<file path="src/rtl/lib_pkg.sv">
// Shared types and constants for the load/store unit: FSM states, funct3 size codes
// and strobe width.
package lib_pkg;

  localparam int STRB_W = 4;

  typedef enum logic [1:0] {S_IDLE, S_REQ, S_DONE} state_t;
  typedef enum logic [1:0] {SZ_B, SZ_H, SZ_W} size_t;

  localparam logic [2:0] F3_B  = 3'b000;
  localparam logic [2:0] F3_H  = 3'b001;
  localparam logic [2:0] F3_W  = 3'b010;
  localparam logic [2:0] F3_BU = 3'b100;
  localparam logic [2:0] F3_HU = 3'b101;

  // Sign variants share the size of their signed twin; unknown codes fall to word.
  function automatic size_t size_of(input logic [2:0] f3);
    case (f3)
      F3_B, F3_BU: size_of = SZ_B;
      F3_H, F3_HU: size_of = SZ_H;
      default:     size_of = SZ_W;
    endcase
  endfunction

endpackage

</file>
<file path="src/rtl/mem_access_unit_if.sv">
// Memory-side bus of the load/store unit; master = unit, slave = memory.
interface mem_access_unit_if #(parameter int WIDTH = 32);
  logic             mem_req;
  logic             mem_we;
  logic [WIDTH-1:0] mem_addr;
  logic [3:0]       mem_wstrb;
  logic [WIDTH-1:0] mem_wdata;
  logic             mem_ready;
  logic [WIDTH-1:0] mem_rdata;

  modport master (output mem_req, mem_we, mem_addr, mem_wstrb, mem_wdata,
                  input  mem_ready, mem_rdata);
  modport slave  (input  mem_req, mem_we, mem_addr, mem_wstrb, mem_wdata,
                  output mem_ready, mem_rdata);
endinterface

</file>
<file path="src/rtl/mem_lane_align.sv">
// Combinational byte-lane alignment: store strobes/data up into lanes, load data
// down to bit 0 with upper bits cleared.
module mem_lane_align
  import lib_pkg::*;
#(
  parameter int WIDTH = 32
) (
  input  size_t            size,
  input  logic [1:0]       offset,
  input  logic [WIDTH-1:0] wdata,
  input  logic [WIDTH-1:0] mem_rdata,
  output logic [3:0]       wstrb,
  output logic [WIDTH-1:0] wdata_lane,
  output logic [WIDTH-1:0] rdata_align
);

  logic [1:0] lane;
  logic [4:0] sh;

  always_comb begin
    lane        = 2'b00;
    wstrb       = 4'b1111;
    wdata_lane  = wdata;
    rdata_align = mem_rdata;
    case (size)
      SZ_B: begin
        lane        = offset;
        wstrb       = 4'b0001 << lane;
        wdata_lane  = {{(WIDTH-8){1'b0}}, wdata[7:0]} << {lane, 3'b000};
        rdata_align = (mem_rdata >> {lane, 3'b000}) & {{(WIDTH-8){1'b0}}, 8'hFF};
      end
      SZ_H: begin
        // Halfwords only ever sit on lane 0 or 2; addr[0] is dropped here.
        lane        = {offset[1], 1'b0};
        wstrb       = 4'b0011 << lane;
        wdata_lane  = {{(WIDTH-16){1'b0}}, wdata[15:0]} << {lane, 3'b000};
        rdata_align = (mem_rdata >> {lane, 3'b000}) & {{(WIDTH-16){1'b0}}, 16'hFFFF};
      end
      default: ;
    endcase
  end

  assign sh = {lane, 3'b000};

  // sh is kept for readability in waveforms; it mirrors the shift above.
  logic unused_sh;
  assign unused_sh = ^sh;

endmodule

</file>
<file path="src/rtl/mem_access_unit.sv">
// Load/store unit: one request at a time from execute, IDLE -> REQ -> DONE.
// Optional MEM_MISALIGN_TRAP_EN turns misaligned H/W accesses into an error pulse.
module mem_access_unit
  import lib_pkg::*;
#(
  parameter int WIDTH = 32
) (
  input  logic              clk,
  input  logic              rst,
  input  logic              valid,
  input  logic              load,
  input  logic [2:0]        funct3,
  input  logic [WIDTH-1:0]  addr,
  input  logic [WIDTH-1:0]  wdata,
  output logic [WIDTH-1:0]  rdata,
  output logic              done,
  output logic              busy,
  output logic              misaligned,
  mem_access_unit_if.master mem
);

  state_t     state, next;
  size_t      size_in, size_q, al_size;
  logic       load_q, mis_now;
  logic [1:0] off_q, al_off;
  logic [3:0]       al_wstrb;
  logic [WIDTH-1:0] al_wdata, al_rdata;

  assign size_in = size_of(funct3);

`ifdef MEM_MISALIGN_TRAP_EN
  logic mis_q;
  assign mis_now = (size_in == SZ_H && addr[0]) || (size_in == SZ_W && addr[1:0] != 2'b00);
`else
  assign mis_now = 1'b0;
`endif

  // The aligner sees the live request in IDLE (store lanes) and the latched one in REQ (load lanes).
  assign al_size = (state == S_IDLE) ? size_in : size_q;
  assign al_off  = (state == S_IDLE) ? addr[1:0] : off_q;

  mem_lane_align #(.WIDTH(WIDTH)) u_align (
    .size        (al_size),
    .offset      (al_off),
    .wdata       (wdata),
    .mem_rdata   (mem.mem_rdata),
    .wstrb       (al_wstrb),
    .wdata_lane  (al_wdata),
    .rdata_align (al_rdata)
  );

  always_ff @(posedge clk or posedge rst) begin
    if (rst) state <= S_IDLE;
    else     state <= next;
  end

  always_comb begin
    next       = state;
    done       = 1'b0;
    busy       = 1'b1;
    misaligned = 1'b0;
    case (state)
      S_IDLE: begin
        busy = 1'b0;
        if (valid) next = mis_now ? S_DONE : S_REQ;
      end
      S_REQ:  if (mem.mem_ready) next = S_DONE;
      S_DONE: begin
        done = 1'b1;
`ifdef MEM_MISALIGN_TRAP_EN
        misaligned = mis_q;
`endif
        next = S_IDLE;
      end
      default: next = S_IDLE;
    endcase
  end

  always_ff @(posedge clk or posedge rst) begin
    if (rst) begin
      load_q        <= 1'b0;
      size_q        <= SZ_W;
      off_q         <= 2'b00;
      rdata         <= '0;
      mem.mem_req   <= 1'b0;
      mem.mem_we    <= 1'b0;
      mem.mem_addr  <= '0;
      mem.mem_wstrb <= 4'b0000;
      mem.mem_wdata <= '0;
`ifdef MEM_MISALIGN_TRAP_EN
      mis_q         <= 1'b0;
`endif
    end else if (state == S_IDLE && valid) begin
      load_q <= load;
      size_q <= size_in;
      off_q  <= addr[1:0];
`ifdef MEM_MISALIGN_TRAP_EN
      mis_q  <= mis_now;
`endif
      if (!mis_now) begin
        mem.mem_req   <= 1'b1;
        mem.mem_we    <= !load;
        mem.mem_addr  <= {addr[WIDTH-1:2], 2'b00};
        mem.mem_wstrb <= load ? 4'b0000 : al_wstrb;
        mem.mem_wdata <= load ? '0 : al_wdata;
      end
    end else if (state == S_REQ && mem.mem_ready) begin
      mem.mem_req   <= 1'b0;
      mem.mem_we    <= 1'b0;
      mem.mem_wstrb <= 4'b0000;
      if (load_q) rdata <= al_rdata;
    end
  end

endmodule

</file>
<file path="src/flat_wrapper.sv">
// flat-port wrapper written by rule: the top's interface ports become plain ports
module mem_access_unit_flat import lib_pkg::*;
#(
  parameter int WIDTH = 32
)
  (clk, rst, valid, load, funct3, addr, wdata, rdata, done, busy, misaligned, mem_mem_req, mem_mem_we, mem_mem_addr, mem_mem_wstrb, mem_mem_wdata, mem_mem_ready, mem_mem_rdata);
  mem_access_unit_if #(.WIDTH(WIDTH)) mem_i ();
  input  logic clk;
  input  logic rst;
  input  logic valid;
  input  logic load;
  input  logic [2:0] funct3;
  input  logic [WIDTH-1:0] addr;
  input  logic [WIDTH-1:0] wdata;
  output logic [WIDTH-1:0] rdata;
  output logic done;
  output logic busy;
  output logic misaligned;
  output wire logic [$bits(mem_i.mem_req)-1:0] mem_mem_req;
  output wire logic [$bits(mem_i.mem_we)-1:0] mem_mem_we;
  output wire logic [$bits(mem_i.mem_addr)-1:0] mem_mem_addr;
  output wire logic [$bits(mem_i.mem_wstrb)-1:0] mem_mem_wstrb;
  output wire logic [$bits(mem_i.mem_wdata)-1:0] mem_mem_wdata;
  input wire logic [$bits(mem_i.mem_ready)-1:0] mem_mem_ready;
  input wire logic [$bits(mem_i.mem_rdata)-1:0] mem_mem_rdata;
  assign mem_mem_req = mem_i.mem_req;
  assign mem_mem_we = mem_i.mem_we;
  assign mem_mem_addr = mem_i.mem_addr;
  assign mem_mem_wstrb = mem_i.mem_wstrb;
  assign mem_mem_wdata = mem_i.mem_wdata;
  assign mem_i.mem_ready = mem_mem_ready;
  assign mem_i.mem_rdata = mem_mem_rdata;
  mem_access_unit #(.WIDTH(WIDTH)) u_core (.clk(clk), .rst(rst), .valid(valid), .load(load), .funct3(funct3), .addr(addr), .wdata(wdata), .rdata(rdata), .done(done), .busy(busy), .misaligned(misaligned), .mem(mem_i));
endmodule
</file>
<file path="config.mk">
export PLATFORM = asap7
export DESIGN_NAME = mem_access_unit_flat
export DESIGN_NICKNAME = d
export VERILOG_FILES = /design/src/rtl/lib_pkg.sv /design/src/rtl/mem_access_unit_if.sv /design/src/rtl/mem_lane_align.sv /design/src/rtl/mem_access_unit.sv /design/src/flat_wrapper.sv
export SDC_FILE = /design/constraint.sdc
export NUM_CORES = 1
export LEC_CHECK = 0
export BUFFER_PORTS_ARGS = -buffer_cell BUFx2_ASAP7_75t_R
export CORE_MARGIN = 1
export CORE_UTILIZATION = 48
export CORNER = BC
export CTS_BUF_LIST = BUFx2_ASAP7_75t_R BUFx4_ASAP7_75t_R BUFx8_ASAP7_75t_R
export DETAILED_ROUTE_END_ITERATION = 16
export PLACE_DENSITY = 0.8
export SLEW_MARGIN = 20
export SYNTH_ARGS = -nofsm -noshare
export SYNTH_HDL_FRONTEND = slang
export SYNTH_HIERARCHICAL = 1
export SYNTH_MINIMUM_KEEP_SIZE = 0
export SYNTH_SLANG_ARGS = --single-unit
</file>
<file path="constraint.sdc">
# times in ps, capacitances in fF
create_clock -name clk -period 340 [get_ports clk]
set_clock_uncertainty 10 [all_clocks]
set_input_delay 68 -clock clk [delete_from_list [all_inputs] [get_ports clk]]
set_output_delay 68 -clock clk [all_outputs]
set_load 0.5 [all_outputs]
</file>
Word-level counts from Yosys, hierarchy flattened
Index checks and enable logic that the tools add are counted.
- shift operators: 6
- multiplexer cells: 18
- reduce and logical (&&, ||, !) cells: 11
- bitwise gates (word level): 1
- equality and inequality tests: 8
- operator list (operator ; number):
    case mux 32 bit (2 select lines) ; 2
    two-way mux 32 bit ; 1
    << shifter 16 x 5 -> 32 bit ; 1
    << shifter 8 x 5 -> 32 bit ; 1
    >> shifter 32 x 5 -> 16 bit ; 1
    >> shifter 32 x 5 -> 8 bit ; 1
    two-way mux 4 bit ; 3
    two-way mux 2 bit ; 4
    case mux 2 bit (2 select lines) ; 2
    case mux 4 bit (2 select lines) ; 1
    == test 3 bit (second input constant) ; 2
    two-way mux 1 bit ; 5
    == test 2 x 1 -> 1 bit (second input constant) ; 2
    logical NOT 2 bit ; 2
    != test 2 bit (second input constant) ; 2
    OR reduction 2 bit ; 2
    << shifter 1 x 2 -> 4 bit (first input constant) ; 1
    << shifter 2 x 2 -> 4 bit (first input constant) ; 1
    == test 3 x 1 -> 1 bit (second input constant) ; 1
    logical NOT 3 bit ; 1
    AND reduction 3 bit ; 1
    == test 2 bit (second input constant) ; 1
    logical AND 1 bit ; 2
    AND reduction 2 bit ; 1
    other kinds (3) ; 3
- logic and storage cells: 54
- output and inout bits: 105
- bits in registers: 107
- input bits: 104

Depth between registers and ports, before layout
Gate-level depths: netlist of the first run.
- word-level depth: 8
- mapped depth: 10
- mapped depth without buffers: 9

By module
Netlist of the first run, hierarchy kept.
- by module, submodules not included (module ; sequential area each (um^2) ; cells each ; area each (um^2) ; instances):
    mem_access_unit ; 40.562 ; 432 ; 67.899 ; 1
    mem_lane_align ; 0.000 ; 115 ; 12.685 ; 1

Worst setup path before layout of the first run
OpenSTA, ideal clock, no wires.
- kind: reg2reg
- from: reg u_core.state[1]
- to: reg u_core.rdata[7]
- path slack: 110.5 ps
- buffers on the path: 1
- stages on the path, launching flop included: 9
- clock period less this slack: 229.5 ps
- data arrival time: 204.8 ps
- library setup time: 14.7 ps
- required time: 315.3 ps
- path through: DFFASRHQNx1 > NAND2x2 > OA21x2 > INVx2 > NAND2x2 > BUFx2 > OA22x2 > OA22x2 > OA21x2
- longest elaborated chain between the ends: 4
- elaborated cells between the ends (all ways): 13
- those cells by class: eq/ne: 2; shift: 2; mux: 3; bitwise: 1; reduce/logical: 5
- RTL lines (what ; line ; source):
    start: declaration ; mem_access_unit.sv:22 ; state_t state, next;
    start signal: assignment ; mem_access_unit.sv:54 ; else state <= next;
    logical NOT 2 bit (*) ; mem_access_unit.sv:39 ; assign al_size = (state == S_IDLE) ? size_in : size_q;
    two-way mux 2 bit (*) ; mem_access_unit.sv:39 ;
    net u_core.al_size[0] ; mem_access_unit.sv:23 ; size_t size_in, size_q, al_size;
    == test 2 x 1 -> 1 bit / logical NOT 2 bit (equally long branches) ; mem_lane_align.sv:25 ; case (size)
    case mux 32 bit (2 select lines) (*) ; mem_lane_align.sv:25 ;
    net u_core.al_rdata[7] ; mem_access_unit.sv:27 ; logic [WIDTH-1:0] al_wdata, al_rdata;
    end signal: assignment ; mem_access_unit.sv:111 ; if (load_q) rdata <= al_rdata;
    end: declaration ; mem_access_unit.sv:15 ; output logic [WIDTH-1:0] rdata,
Mark *: on every way through the listed nets, which the timed path passes. The rest lies on a longest branch.
A chain may end at the register's enable or synchronous reset.

Worst setup path in the final report of the first run
- from: reg u_core.state[1]
- to: reg u_core/mem.mem_wdata[5] (netlist name)
- longest elaborated chain between the ends: 5
- elaborated cells between the ends (all ways): 10
- those cells by class: eq/ne: 1; shift: 2; mux: 4; reduce/logical: 3
- RTL lines (what ; line ; source):
    logical NOT 2 bit (*) ; mem_access_unit.sv:39 ;
    two-way mux 2 bit (*) ; mem_access_unit.sv:39 ;
    net u_core.al_size[0] ; mem_access_unit.sv:23 ;
    == test 2 x 1 -> 1 bit / logical NOT 2 bit (equally long branches) ; mem_lane_align.sv:25 ;
    case mux 32 bit (2 select lines) (*) ; mem_lane_align.sv:25 ;
    net u_core.al_wdata[5] ; mem_access_unit.sv:27 ;
    two-way mux 32 bit (*) ; mem_access_unit.sv:105 ; mem.mem_wdata <= load ? '0 : al_wdata;
Marked as above.

==> reports/metrics.cfg, run 1 <==
[status]
status = completed

[synthesis]
syn_inst = 547
synth-seq-cells = 107
synthDistinctLibCells = 31
seq_area_frac_synth_pct = 50.3
ys_warn_count = 34
syn_area_um2 = 80.6
avgSynthCellArea_um2 = 0.147

[cells_and_area]
final_nets = 942
layout-drive-gt1-share_pct = 46.0
multiInputGateArea_um2 = 31.3
final_cell_mix = 204 x BUFx2, 107 x DFFASRHQNx1, 107 x TIEHIx1
fin_area_um2 = 101
regArea_um2 = 40.6
fin_util_pct = 61.9
nFillCells = 893
synthToLayoutAreaGrowth_pct = 25.8
final_common_cell = BUFx2
antenna_cells = 0

[setup_path]
worstPathMaxFanout = 18
crit_type = reg2reg
path_cells = NAND2x2 -> OA21x2 -> INVx2 -> NAND2x2 -> AOI21x1 -> INVx4 -> AND2x2 -> AO22x1
endpoint_kind = flop
max_stage_delay_ps = 61
worst_ep_required_time_ps = 366
critPathLaunchType = flop
arrival_ps = 313
cp_slowest_cell = DFFASRHQNx1
cp_common_cell = NAND2x2

[global_routing]
overflow = 0
grt_pass1_wl_mm = 2.93
grt_start_max_net_pins = 70
grt_pass1_vias = 5598
grt_usage_pct = 10.2

[sta]
drv_slew = 0
rsz0062_at_grt = false
tns_ps = 0
finalCritPeriodShare_pct = 84.2
worstMarginPinSlew_ps = 142
layout_setup_ws_ps = 53.7
hold_viol = 0
fin_crit_ps = 286
timing.slew.headroom_pct = 55.5
fmax_mhz = 3490
setup_violations = 0

[pwr]
p_leak_uw = 0.0467
power.density_nw_per_um2 = 25300
ir_worst_vdd_uv = 6570

[clocking]
path_clk_slew_ps = 24
cts-root-buf = BUFx4
numCtsBuffers = 9
cts_setup_buffers = 0
cts_tree = built
insertion_delay_ps = 49
clock_path_buffers = 2
cts_hold_buf = 0
clock_sinks = 107
cts-htree-levels = 3
postCtsResizedCells = 0

[drt]
antenna_left = 0
drc = 0
wl_m2_um = 717
vias = 6163
viasPerCell = 6.58
wl_m3_um = 872
first_pass_iters = 4
avgRoutedWirePerCell_um = 2.05
wl_m4_um = 215
wl_mm = 1.92
drt-initial-drc-count = 180
highest_layer = M5

[floorplan]
dieArea_um2 = 224
core_um2 = 164
die_y_um = 15.0
die_w_um = 15.0
start_util_pct = 49.2
num_io_pins = 209
placementRows = 47

[place]
gp_congestion = 0.590
place_ws_ps = 54.4
post_dp_cell_area_um2 = 99.9
hpwl_mm = 1.43
io_buffers = 204

[flow_run]
maxCapViolCount = 0

[hold_path]
worstHoldPathType = in2reg

==> final timing paths <==
path | end | slack (ps) | from | depth (start not counted)
worst max-delay path | u_core/mem.mem_wdata[5]$_DFFE_PP0P_ | 54 | u_core/state[1]$_DFFE_PP0P_ | 8
worst min register to register | u_core/mem.mem_req$_DFFE_PP0P_ | 29 | u_core/mem.mem_req$_DFFE_PP0P_ | 1
worst max register to register | u_core/mem.mem_wdata[5]$_DFFE_PP0P_ | 54 | u_core/state[1]$_DFFE_PP0P_ | 8
min in group asynchronous | u_core/load_q$_DFFE_PP0P_ | 32 | rst | 2
max in group asynchronous | u_core/mem.mem_addr[18]$_DFFE_PP0P_ | 213 | rst | 3
worst min-delay path | u_core/mem.mem_addr[27]$_DFFE_PP0P_ | 19 | addr[27] | 2
==> synthesized netlist by cell type (all sizes together) <==
master,instances,area [µm²]
NOR2,1,0.146
INV,110,4.93
TIEHI,1,0.0437
AND3,3,0.379
OA21,72,7.35
OA22,16,2.33
DFFASRHQN,107,40.6
BUF,38,3.73
OR2,2,0.262
OAI21,1,0.117
AO22,44,6.04
AND2,36,3.21
TIELO,1,0.0437
OR4,1,0.117
AND4,1,0.102
NAND2,73,6.50
OR3,1,0.0875
AOI21,2,0.233
AO32,16,1.87
AO21,13,1.14
AO222,8,1.40
==> critical path, delay by kind of cell, from the launching register on <==
| kind | cells | cell delay, ps |
|---|---|---|
| compound gates | 3 | 83 |
| simple gates | 3 | 78 |
| flops | 1 | 61 |
| buf+inv | 2 | 32 |
==> stage by stage <==
| step | hold slack [ps] | std cells | total power [µW] |
|---|---|---|---|
| after floorplan | 27.0 | 655 | 2000 |
| after global placement | 28.4 | 921 | 2320 |
| after detailed placement | 28.7 | 921 | 2340 |
| after CTS | 17.6 | 937 | 2570 |
| after global routing | 15.8 | 937 | 2660 |
| final | 18.7 | 937 | 2570 |
==> cell type report <==
cell class | instances | share of cell area (%)
clock buffers | 9 | 0.906
repair buffers | 210 | 15.4
tie cells | 110 | 4.75
well taps | 94 | 2.70
multi-input cells | 290 | 30.9
inverters | 110 | 4.88
flip-flops and latches | 107 | 40.0
clock inverters | 7 | 0.518
==> kinds of logic (layout without fill, tap and decap cells) <==
family / count (synthesis) / after routing / share of synthesized area [%]
simple gates: 118 / 118 / 13.4
compound gates: 172 / 172 / 25.4
buf+inv: 148 / 336 / 10.7
other cells: 2 / 110 / 0.109
flops: 107 / 107 / 50.3
==> per-layer routing <==
| layer | global-route usage (%) | up-vias |
|---|---|---|
| M7 | 0 | - |
| M6 | 0 | 0 |
| M5 | 4.51 | 0 |
| M4 | 3.30 | 115 |
| M3 | 18.7 | 482 |
| M2 | 24.2 | 3304 |
| M1 | - | 2262 |
==> flip-flops by register name (all words and copies together) (netlist names) <==
signal and flops:
u_core/mem.mem_wstrb 4, u_core/mem.mem_wdata 32, u_core/mem.mem_we 1, u_core/off_q 2, u_core/size_q 2, u_core/load_q 1, u_core/state 2, u_core/mem.mem_addr 30
u_core/rdata 32, u_core/mem.mem_req 1
==> power breakdown <==
| part | internal [µW] | leakage [µW] | total, µW | switching (µW) |
|---|---|---|---|---|
| registers | 822 | 0.0125 | 970 | 148 |
| clock network | 74.8 | 0.00104 | 240 | 165 |
| logic | 748 | 0.0331 | 1360 | 610 |
No activity file was read; power rests on OpenSTA's default activity.
==> run 2, diff against run 1 <==
- ABC_AREA: unset -> 1
- CORE_UTILIZATION: 48 -> 50
- PLACE_DENSITY: 0.8 -> 0.77
- clock period: 340 -> 280 ps (I/O delays scaled with it)
==> reports/metrics.cfg, run 2 <==
[clocking]
postCtsResizedCells = 0  ; unchanged
cts-htree-levels = 3  ; unchanged
clock_path_buffers = 2  ; unchanged
cts_tree = built
clock_sinks = 107  ; unchanged
insertion_delay_ps = 49  ; about the same
cts-root-buf = BUFx4
cts_hold_buf = 0  ; unchanged
path_clk_slew_ps = 21  ; -2 ps
numCtsBuffers = 9  ; unchanged

[cells_and_area]
nFillCells = 1130  ; +27%
final_nets = 1173  ; +25%
reg_top3 = u_core/mem.mem_wdata (32), u_core/rdata (32), u_core/mem.mem_addr (30)
fin_area_um2 = 122  ; +20%
antenna_cells = 0  ; unchanged
layout-drive-gt1-share_pct = 27.7  ; -18 points
final_cell_mix = 204 x BUFx2, 171 x INVx1, 140 x NAND2x1
final_common_cell = BUFx2
synthToLayoutAreaGrowth_pct = 23.1
final_cells = 1174  ; +25%
fin_util_pct = 63.0  ; +1.2 points

[synthesis]
synth_compound_area_share_pct = 19.7  ; -5.7 points
synthAdderAreaFrac_pct = 0  ; unchanged
synth-simple-area-share_pct = 27.4  ; +14 points
syn_area_um2 = 99.0  ; +23%
synthDistinctLibCells = 29  ; -6.5%
synth_top_area_share_pct = 41.0  ; -9.4 points
synth.top_cells.by_count = 172 x INVx1, 140 x NAND2x1, 107 x DFFASRHQNx1
synthXorXnorAreaFrac_pct = 0  ; unchanged
seq_area_frac_synth_pct = 41.0  ; -9.4 points
synth_area_leaders = DFFASRHQNx1 41%, NAND2x1 12%, OAI21x1 12%, INVx1 7.6%, AOI21x1 5.8%
async_flop_share_pct = 100  ; unchanged
synth_top_area_cell = DFFASRHQNx1
synth_comb_area_leader = simple AND/OR/NAND/NOR gates
synth.most_common_cell = INVx1
synth-seq-cells = 107  ; unchanged
syn_inst = 763  ; +39%
ys_dominant_reg_cell = DFFASRHQNx1
ys_warn_count = 34  ; unchanged
avgSynthCellArea_um2 = 0.130  ; -12%

[setup_path]
worst_ep_required_time_ps = 315  ; -52 ps
critPathLaunchType = flop
rr_endpoint = u_core/mem.mem_wstrb[3]$_DFFE_PP0P_
reg2regPathDepth = 10  ; +2
endpoint_kind = flop
rrSetupSlack_ps = 14  ; -40 ps
worstPathMaxFanout = 10  ; -8
crit_type = reg2reg
r2r-start = u_core/state[0]$_DFFE_PP0P_
arrival_ps = 301  ; -12 ps

[global_routing]
grt_pass1_wl_mm = 3.33  ; +14%
grt_pass1_vias = 6688  ; +19%
grt_usage_pct = 9.92  ; -0.30 points
overflow = 0  ; unchanged
grt_start_max_net_pins = 73  ; +4.3%

[sta]
worstMarginPinSlew_ps = 135  ; -7.02 ps
drv_slew = 0  ; unchanged
rsz0062_at_grt = false
setup_violations = 0  ; unchanged
hold_viol = 0  ; unchanged
fmax_mhz = 3760  ; +7.5%
fin_crit_ps = 266  ; -20.0 ps
whs_ps = 6.53  ; -12.2 ps
timing.slew.headroom_pct = 57.7  ; +2.2 points
finalCritPeriodShare_pct = 95.1  ; +11 points

[floorplan]
start_util_pct = 51.2  ; +2.0 points
core_um2 = 193  ; +18%
die_y_um = 16.1  ; +7.4%
placementRows = 51  ; +8.5%
die_w_um = 16.1  ; +7.4%
dieArea_um2 = 258  ; +15%
num_io_pins = 209  ; unchanged

[pwr]
ir_worst_vdd_uv = 5460  ; -17%
p_leak_uw = 0.0573  ; +23%
power.density_nw_per_um2 = 24700  ; -2.6%

[drt]
avgRoutedWirePerCell_um = 1.79  ; -13%
antenna_left = 0  ; unchanged
wl_mm = 2.10  ; +9.5%
first_pass_iters = 2  ; -2
drt-initial-drc-count = 131  ; -27%
drc = 0  ; unchanged
vias = 7060  ; +15%
viasPerCell = 6.01  ; -8.6%

[hold_path]
worstHoldPathType = in2reg
hold_depth = 2  ; unchanged
min_from = mem_mem_ready
holdPathEnd = u_core/state[0]$_DFFE_PP0P_

[place]
io_buffers = 204  ; unchanged
gp_congestion = 0.555  ; -6.0%
dp_cells = 1153  ; +25%
hpwl_mm = 1.68  ; +17%
post_dp_cell_area_um2 = 120  ; +20%

[status]
status = completed

[flow_run]
maxCapViolCount = 0  ; unchanged

==> run 2: changes by cell type after synthesis, sizes merged, moves of 16 or more <==
cell   change
AO22      -44
AO32      -16
AOI21     +47
INV       +66
NAND2     +72
NOR2      +43
NOR3      +32
OA21      -72
OA22      -16
OAI21    +103
==> run 2: worst max-delay path by stage <==
stage,startpoint,to,slack [ps]
2_1_floorplan,u_core/state[1]$_DFFE_PP0P_,u_core/mem.mem_wstrb[1]$_DFFE_PP0P_,24
3_3_place_gp,u_core/state[0]$_DFFE_PP0P_,u_core/mem.mem_wstrb[3]$_DFFE_PP0P_,0.4
3_5_place_dp,u_core/state[0]$_DFFE_PP0P_,u_core/mem.mem_wstrb[3]$_DFFE_PP0P_,-0.2
4_1_cts,u_core/state[0]$_DFFE_PP0P_,u_core/rdata[9]$_DFFE_PP0P_,0.2
5_1_grt,u_core/state[0]$_DFFE_PP0P_,u_core/mem.mem_wstrb[3]$_DFFE_PP0P_,6
6_report,u_core/state[0]$_DFFE_PP0P_,u_core/mem.mem_wstrb[3]$_DFFE_PP0P_,14
==> run 2: report_power, final <==
group / total [µW] / internal, µW / switching [µW] / leakage (µW)
sequential: 1000 / 881 / 119 / 0.0121
combinational: 1710 / 692 / 1020 / 0.0441
clock: 293 / 102 / 191 / 0.00108
==> run 2: layer usage <==
layer / wire length [µm] / global-route usage, % / part of all wire, % / vias up
M7: 0 / 0 / 0 / -
M6: 0 / 0 / 0 / 0
M5: 137 / 4.49 / 6.5 / 2
M4: 208 / 3.66 / 9.9 / 123
M3: 957 / 18.4 / 46 / 423
M2: 797 / 22.6 / 38 / 3720
M1: - / - / - / 2792
==> run 2: logic make-up (layout without fill, tap and decap cells) <==
kind of cell    after synthesis  count (layout)
buf+inv                     216             417
simple gates                271             271
flops                       107             107
compound gates              167             167
other cells                   2             110
==> run 2: stage by stage <==
step | worst slack, ps | total power [µW] | setup TNS, ps
floorplan | 23.8 | 2310 | 0
global placement | 0.417 | 2700 | 0
detailed placement | -0.166 | 2720 | -0.166
CTS | 0.162 | 3010 | 0
global route | 5.92 | 3130 | 0
finish | 13.7 | 3010 | 0
==> run 2: final cells by class <==
cell class	count	area (µm²)	area share, %
tie	110	4.81	3.95
multi-input combinational	438	46.7	38.3
inverter	176	7.86	6.45
tap	102	2.97	2.44
timing repair buffer	227	17.6	14.4
clock inverter	4	0.335	0.275
clock buffer	10	1.09	0.897
sequential	107	40.6	33.3
==> run 2: critical path, stage by stage (launching register included) <==
cell and delay (ps):
DFFASRHQNx1 50, AND2x4 25, NOR2x1 9, AO21x1 28, INVx5 17, NAND2x2 26
NOR2x2 29, OR3x1 26, AND2x2 15, NAND2x1 10, OAI21x1 10
==> run 2: what timing repair did <==
| item | in CTS | in global routing |
|---|---|---|
| setup endpoints to repair | 8 | 17 |
| pin swaps | 1 | 0 |
| setup buffers | 2 | 5 |
==> run 3, diff against run 2 <==
- clock period: 280 -> 330 ps (I/O delays scaled with it)
==> reports/metrics.cfg, run 3 (same netlist as run 2, synthesis figures left out) <==
[status]
status = completed

[setup_path]
endpoint_kind = flop
arrival_ps = 324  ; +23 ps
worstPathMaxFanout = 17  ; +7
worst_ep_required_time_ps = 357  ; +42 ps
crit_type = reg2reg
critPathLaunchType = flop

[place]
io_buffers = 204  ; unchanged
place_ws_ps = 40.8  ; +41.0 ps
gp_congestion = 0.566  ; +2.1%
hpwl_mm = 1.65  ; -2.0%
dp_cells = 1149  ; -0.35%

[floorplan]
die_y_um = 16.1  ; unchanged
dieArea_um2 = 258  ; unchanged
die_w_um = 16.1  ; unchanged
core_um2 = 193  ; unchanged
placementRows = 51  ; unchanged
num_io_pins = 209  ; unchanged
start_util_pct = 51.2  ; unchanged

[clocking]
postCtsResizedCells = 0  ; unchanged
numCtsBuffers = 9  ; unchanged
clock_path_buffers = 2  ; unchanged
cts_setup_buffers = 0  ; -2
clock_sinks = 107  ; unchanged
insertion_delay_ps = 50  ; about the same
cts_tree = built
path_clk_slew_ps = 23  ; +2 ps
cts-htree-levels = 3  ; unchanged
cts_hold_buf = 0  ; unchanged
cts-root-buf = BUFx4

[sta]
fin_crit_ps = 297  ; +30.3 ps
layout_setup_ws_ps = 33.4  ; +19.7 ps
finalCritPeriodShare_pct = 89.9  ; -5.2 points
setup_violations = 0  ; unchanged
hold_viol = 0  ; unchanged
tns_ps = 0  ; unchanged
worstMarginPinSlew_ps = 138  ; +2.80 ps
fmax_mhz = 3370  ; -10%
timing.slew.headroom_pct = 56.8  ; -0.87 points
drv_slew = 0  ; unchanged
rsz0062_at_grt = false

[pwr]
ir_worst_vdd_uv = 5780  ; +5.8%
p_comb_share_pct = 56.0  ; -1.0 points
power.density_nw_per_um2 = 21100  ; -15%
power.internal_uw = 1400  ; -16%
pwr-share-clk_pct = 10.6  ; +0.8 points
p_sw_uw = 1140  ; -14%
p_leak_uw = 0.0558  ; -2.5%
sequentialPowerShare_pct = 33.4  ; about the same
switching_share_pct = 44.9  ; +0.64 points

[drt]
vias = 7125  ; +0.92%
antenna_left = 0  ; unchanged
first_pass_iters = 3  ; +1
wl_mm = 2.13  ; +1.4%
avgRoutedWirePerCell_um = 1.83  ; +2.2%
drc = 0  ; unchanged
viasPerCell = 6.12  ; +1.7%
drt-initial-drc-count = 145  ; +11%

[cells_and_area]
reg_top3 = u_core/mem.mem_wdata (32), u_core/rdata (32), u_core/mem.mem_addr (30)
final_common_cell = BUFx2
final_cells = 1165  ; -0.77%
layout-drive-gt1-share_pct = 27.1  ; -0.61 points
synthToLayoutAreaGrowth_pct = 22.1
antenna_cells = 0  ; unchanged
nFillCells = 1154  ; +2.1%
final_cell_mix = 204 x BUFx2, 171 x INVx1, 140 x NAND2x1
final_nets = 1162  ; -0.94%

[global_routing]
overflow = 0  ; unchanged
grt_pass1_vias = 6861  ; +2.6%
grt_start_max_net_pins = 40  ; -45%
grt_pass1_wl_mm = 3.41  ; +2.3%
grt_usage_pct = 10.2  ; +0.25 points

[hold_path]
worstHoldPathType = in2reg

[flow_run]
maxCapViolCount = 0  ; unchanged

## run 3: changes by cell type in the layout (fill, tap and decap cells not counted)
cell | previous run | this run
BUFx3 | 11 | 8
BUFx6f | 12 | 4
CKINVDCx5p33 | 0 | 1
INVx2 | 2 | 3
INVx3 | 2 | 1
INVx4 | 4 | 3
INVx5 | 1 | 3
## run 3: cell type report
type	count	area (µm²)	share of cell area, %
tie	110	4.81	3.98
inverter	176	7.86	6.50
sequential	107	40.6	33.6
multi-input combinational	438	46.7	38.6
clock inverter	6	0.758	0.627
clock buffer	10	1.09	0.905
timing repair buffer	216	16.2	13.4
tap	102	2.97	2.46
## run 3: critical path: stages, from the launching register on
cell and delay [ps]:
DFFASRHQNx1 54, AND2x4 26, NOR2x1 9, AO21x1 37
INVx5 22, NAND2x2 22, NOR2x2 41, NAND2x1 15
OAI21x1 10, NOR3x1 15, NOR2x1 11
## run 3: worst paths after layout
check / start / slack, ps / cells after the start / end
setup reg to reg: u_core/state[0]$_DFFE_PP0P_ / 33 / 10 / u_core/rdata[10]$_DFFE_PP0P_
setup / recovery: u_core/state[0]$_DFFE_PP0P_ / 33 / 10 / u_core/rdata[10]$_DFFE_PP0P_
max in group asynchronous: rst / 211 / 3 / u_core/rdata[17]$_DFFE_PP0P_
hold reg to reg: u_core/mem.mem_addr[10]$_DFFE_PP0P_ / 28 / 1 / u_core/mem.mem_addr[10]$_DFFE_PP0P_
min in group asynchronous: rst / 27 / 2 / u_core/off_q[0]$_DFFE_PP0P_
hold / removal: mem_mem_ready / 15 / 2 / u_core/state[0]$_DFFE_PP0P_
## run 3: stage by stage
| stage | hold slack (ps) | instance area [µm²] | util, % | power (µW) |
|---|---|---|---|---|
| floorplan | 26.9 | 104 | - | 1960 |
| global placement | 27.6 | 119 | 61.6 | 2280 |
| detailed placement | 28.1 | 119 | 61.6 | 2300 |
| CTS | 11.7 | 121 | 62.5 | 2560 |
| global route | 10.7 | 121 | 62.5 | 2650 |
| finish | 14.5 | 121 | 62.5 | 2550 |
## run 3: power by group through the flow
stage | combinational (µW) | clock, µW | sequential [µW]
finish | 1430 | 270 | 849
global route | 1510 | 288 | 860
CTS | 1440 | 274 | 850
detailed placement | 1430 | 0 | 866
global placement | 1420 | 0 | 862
floorplan | 1100 | 0 | 856
## run 3: layer usage
layer	track usage (%)	part of all wire [%]	up-vias	routed length, µm
M6	0	0	0	0
M3	19.2	47	429	993
M4	3.37	9.9	120	210
M7	0	0	-	0
M2	23.3	37	3804	795
M1	-	-	2772	-
M5	4.36	6.2	0	131
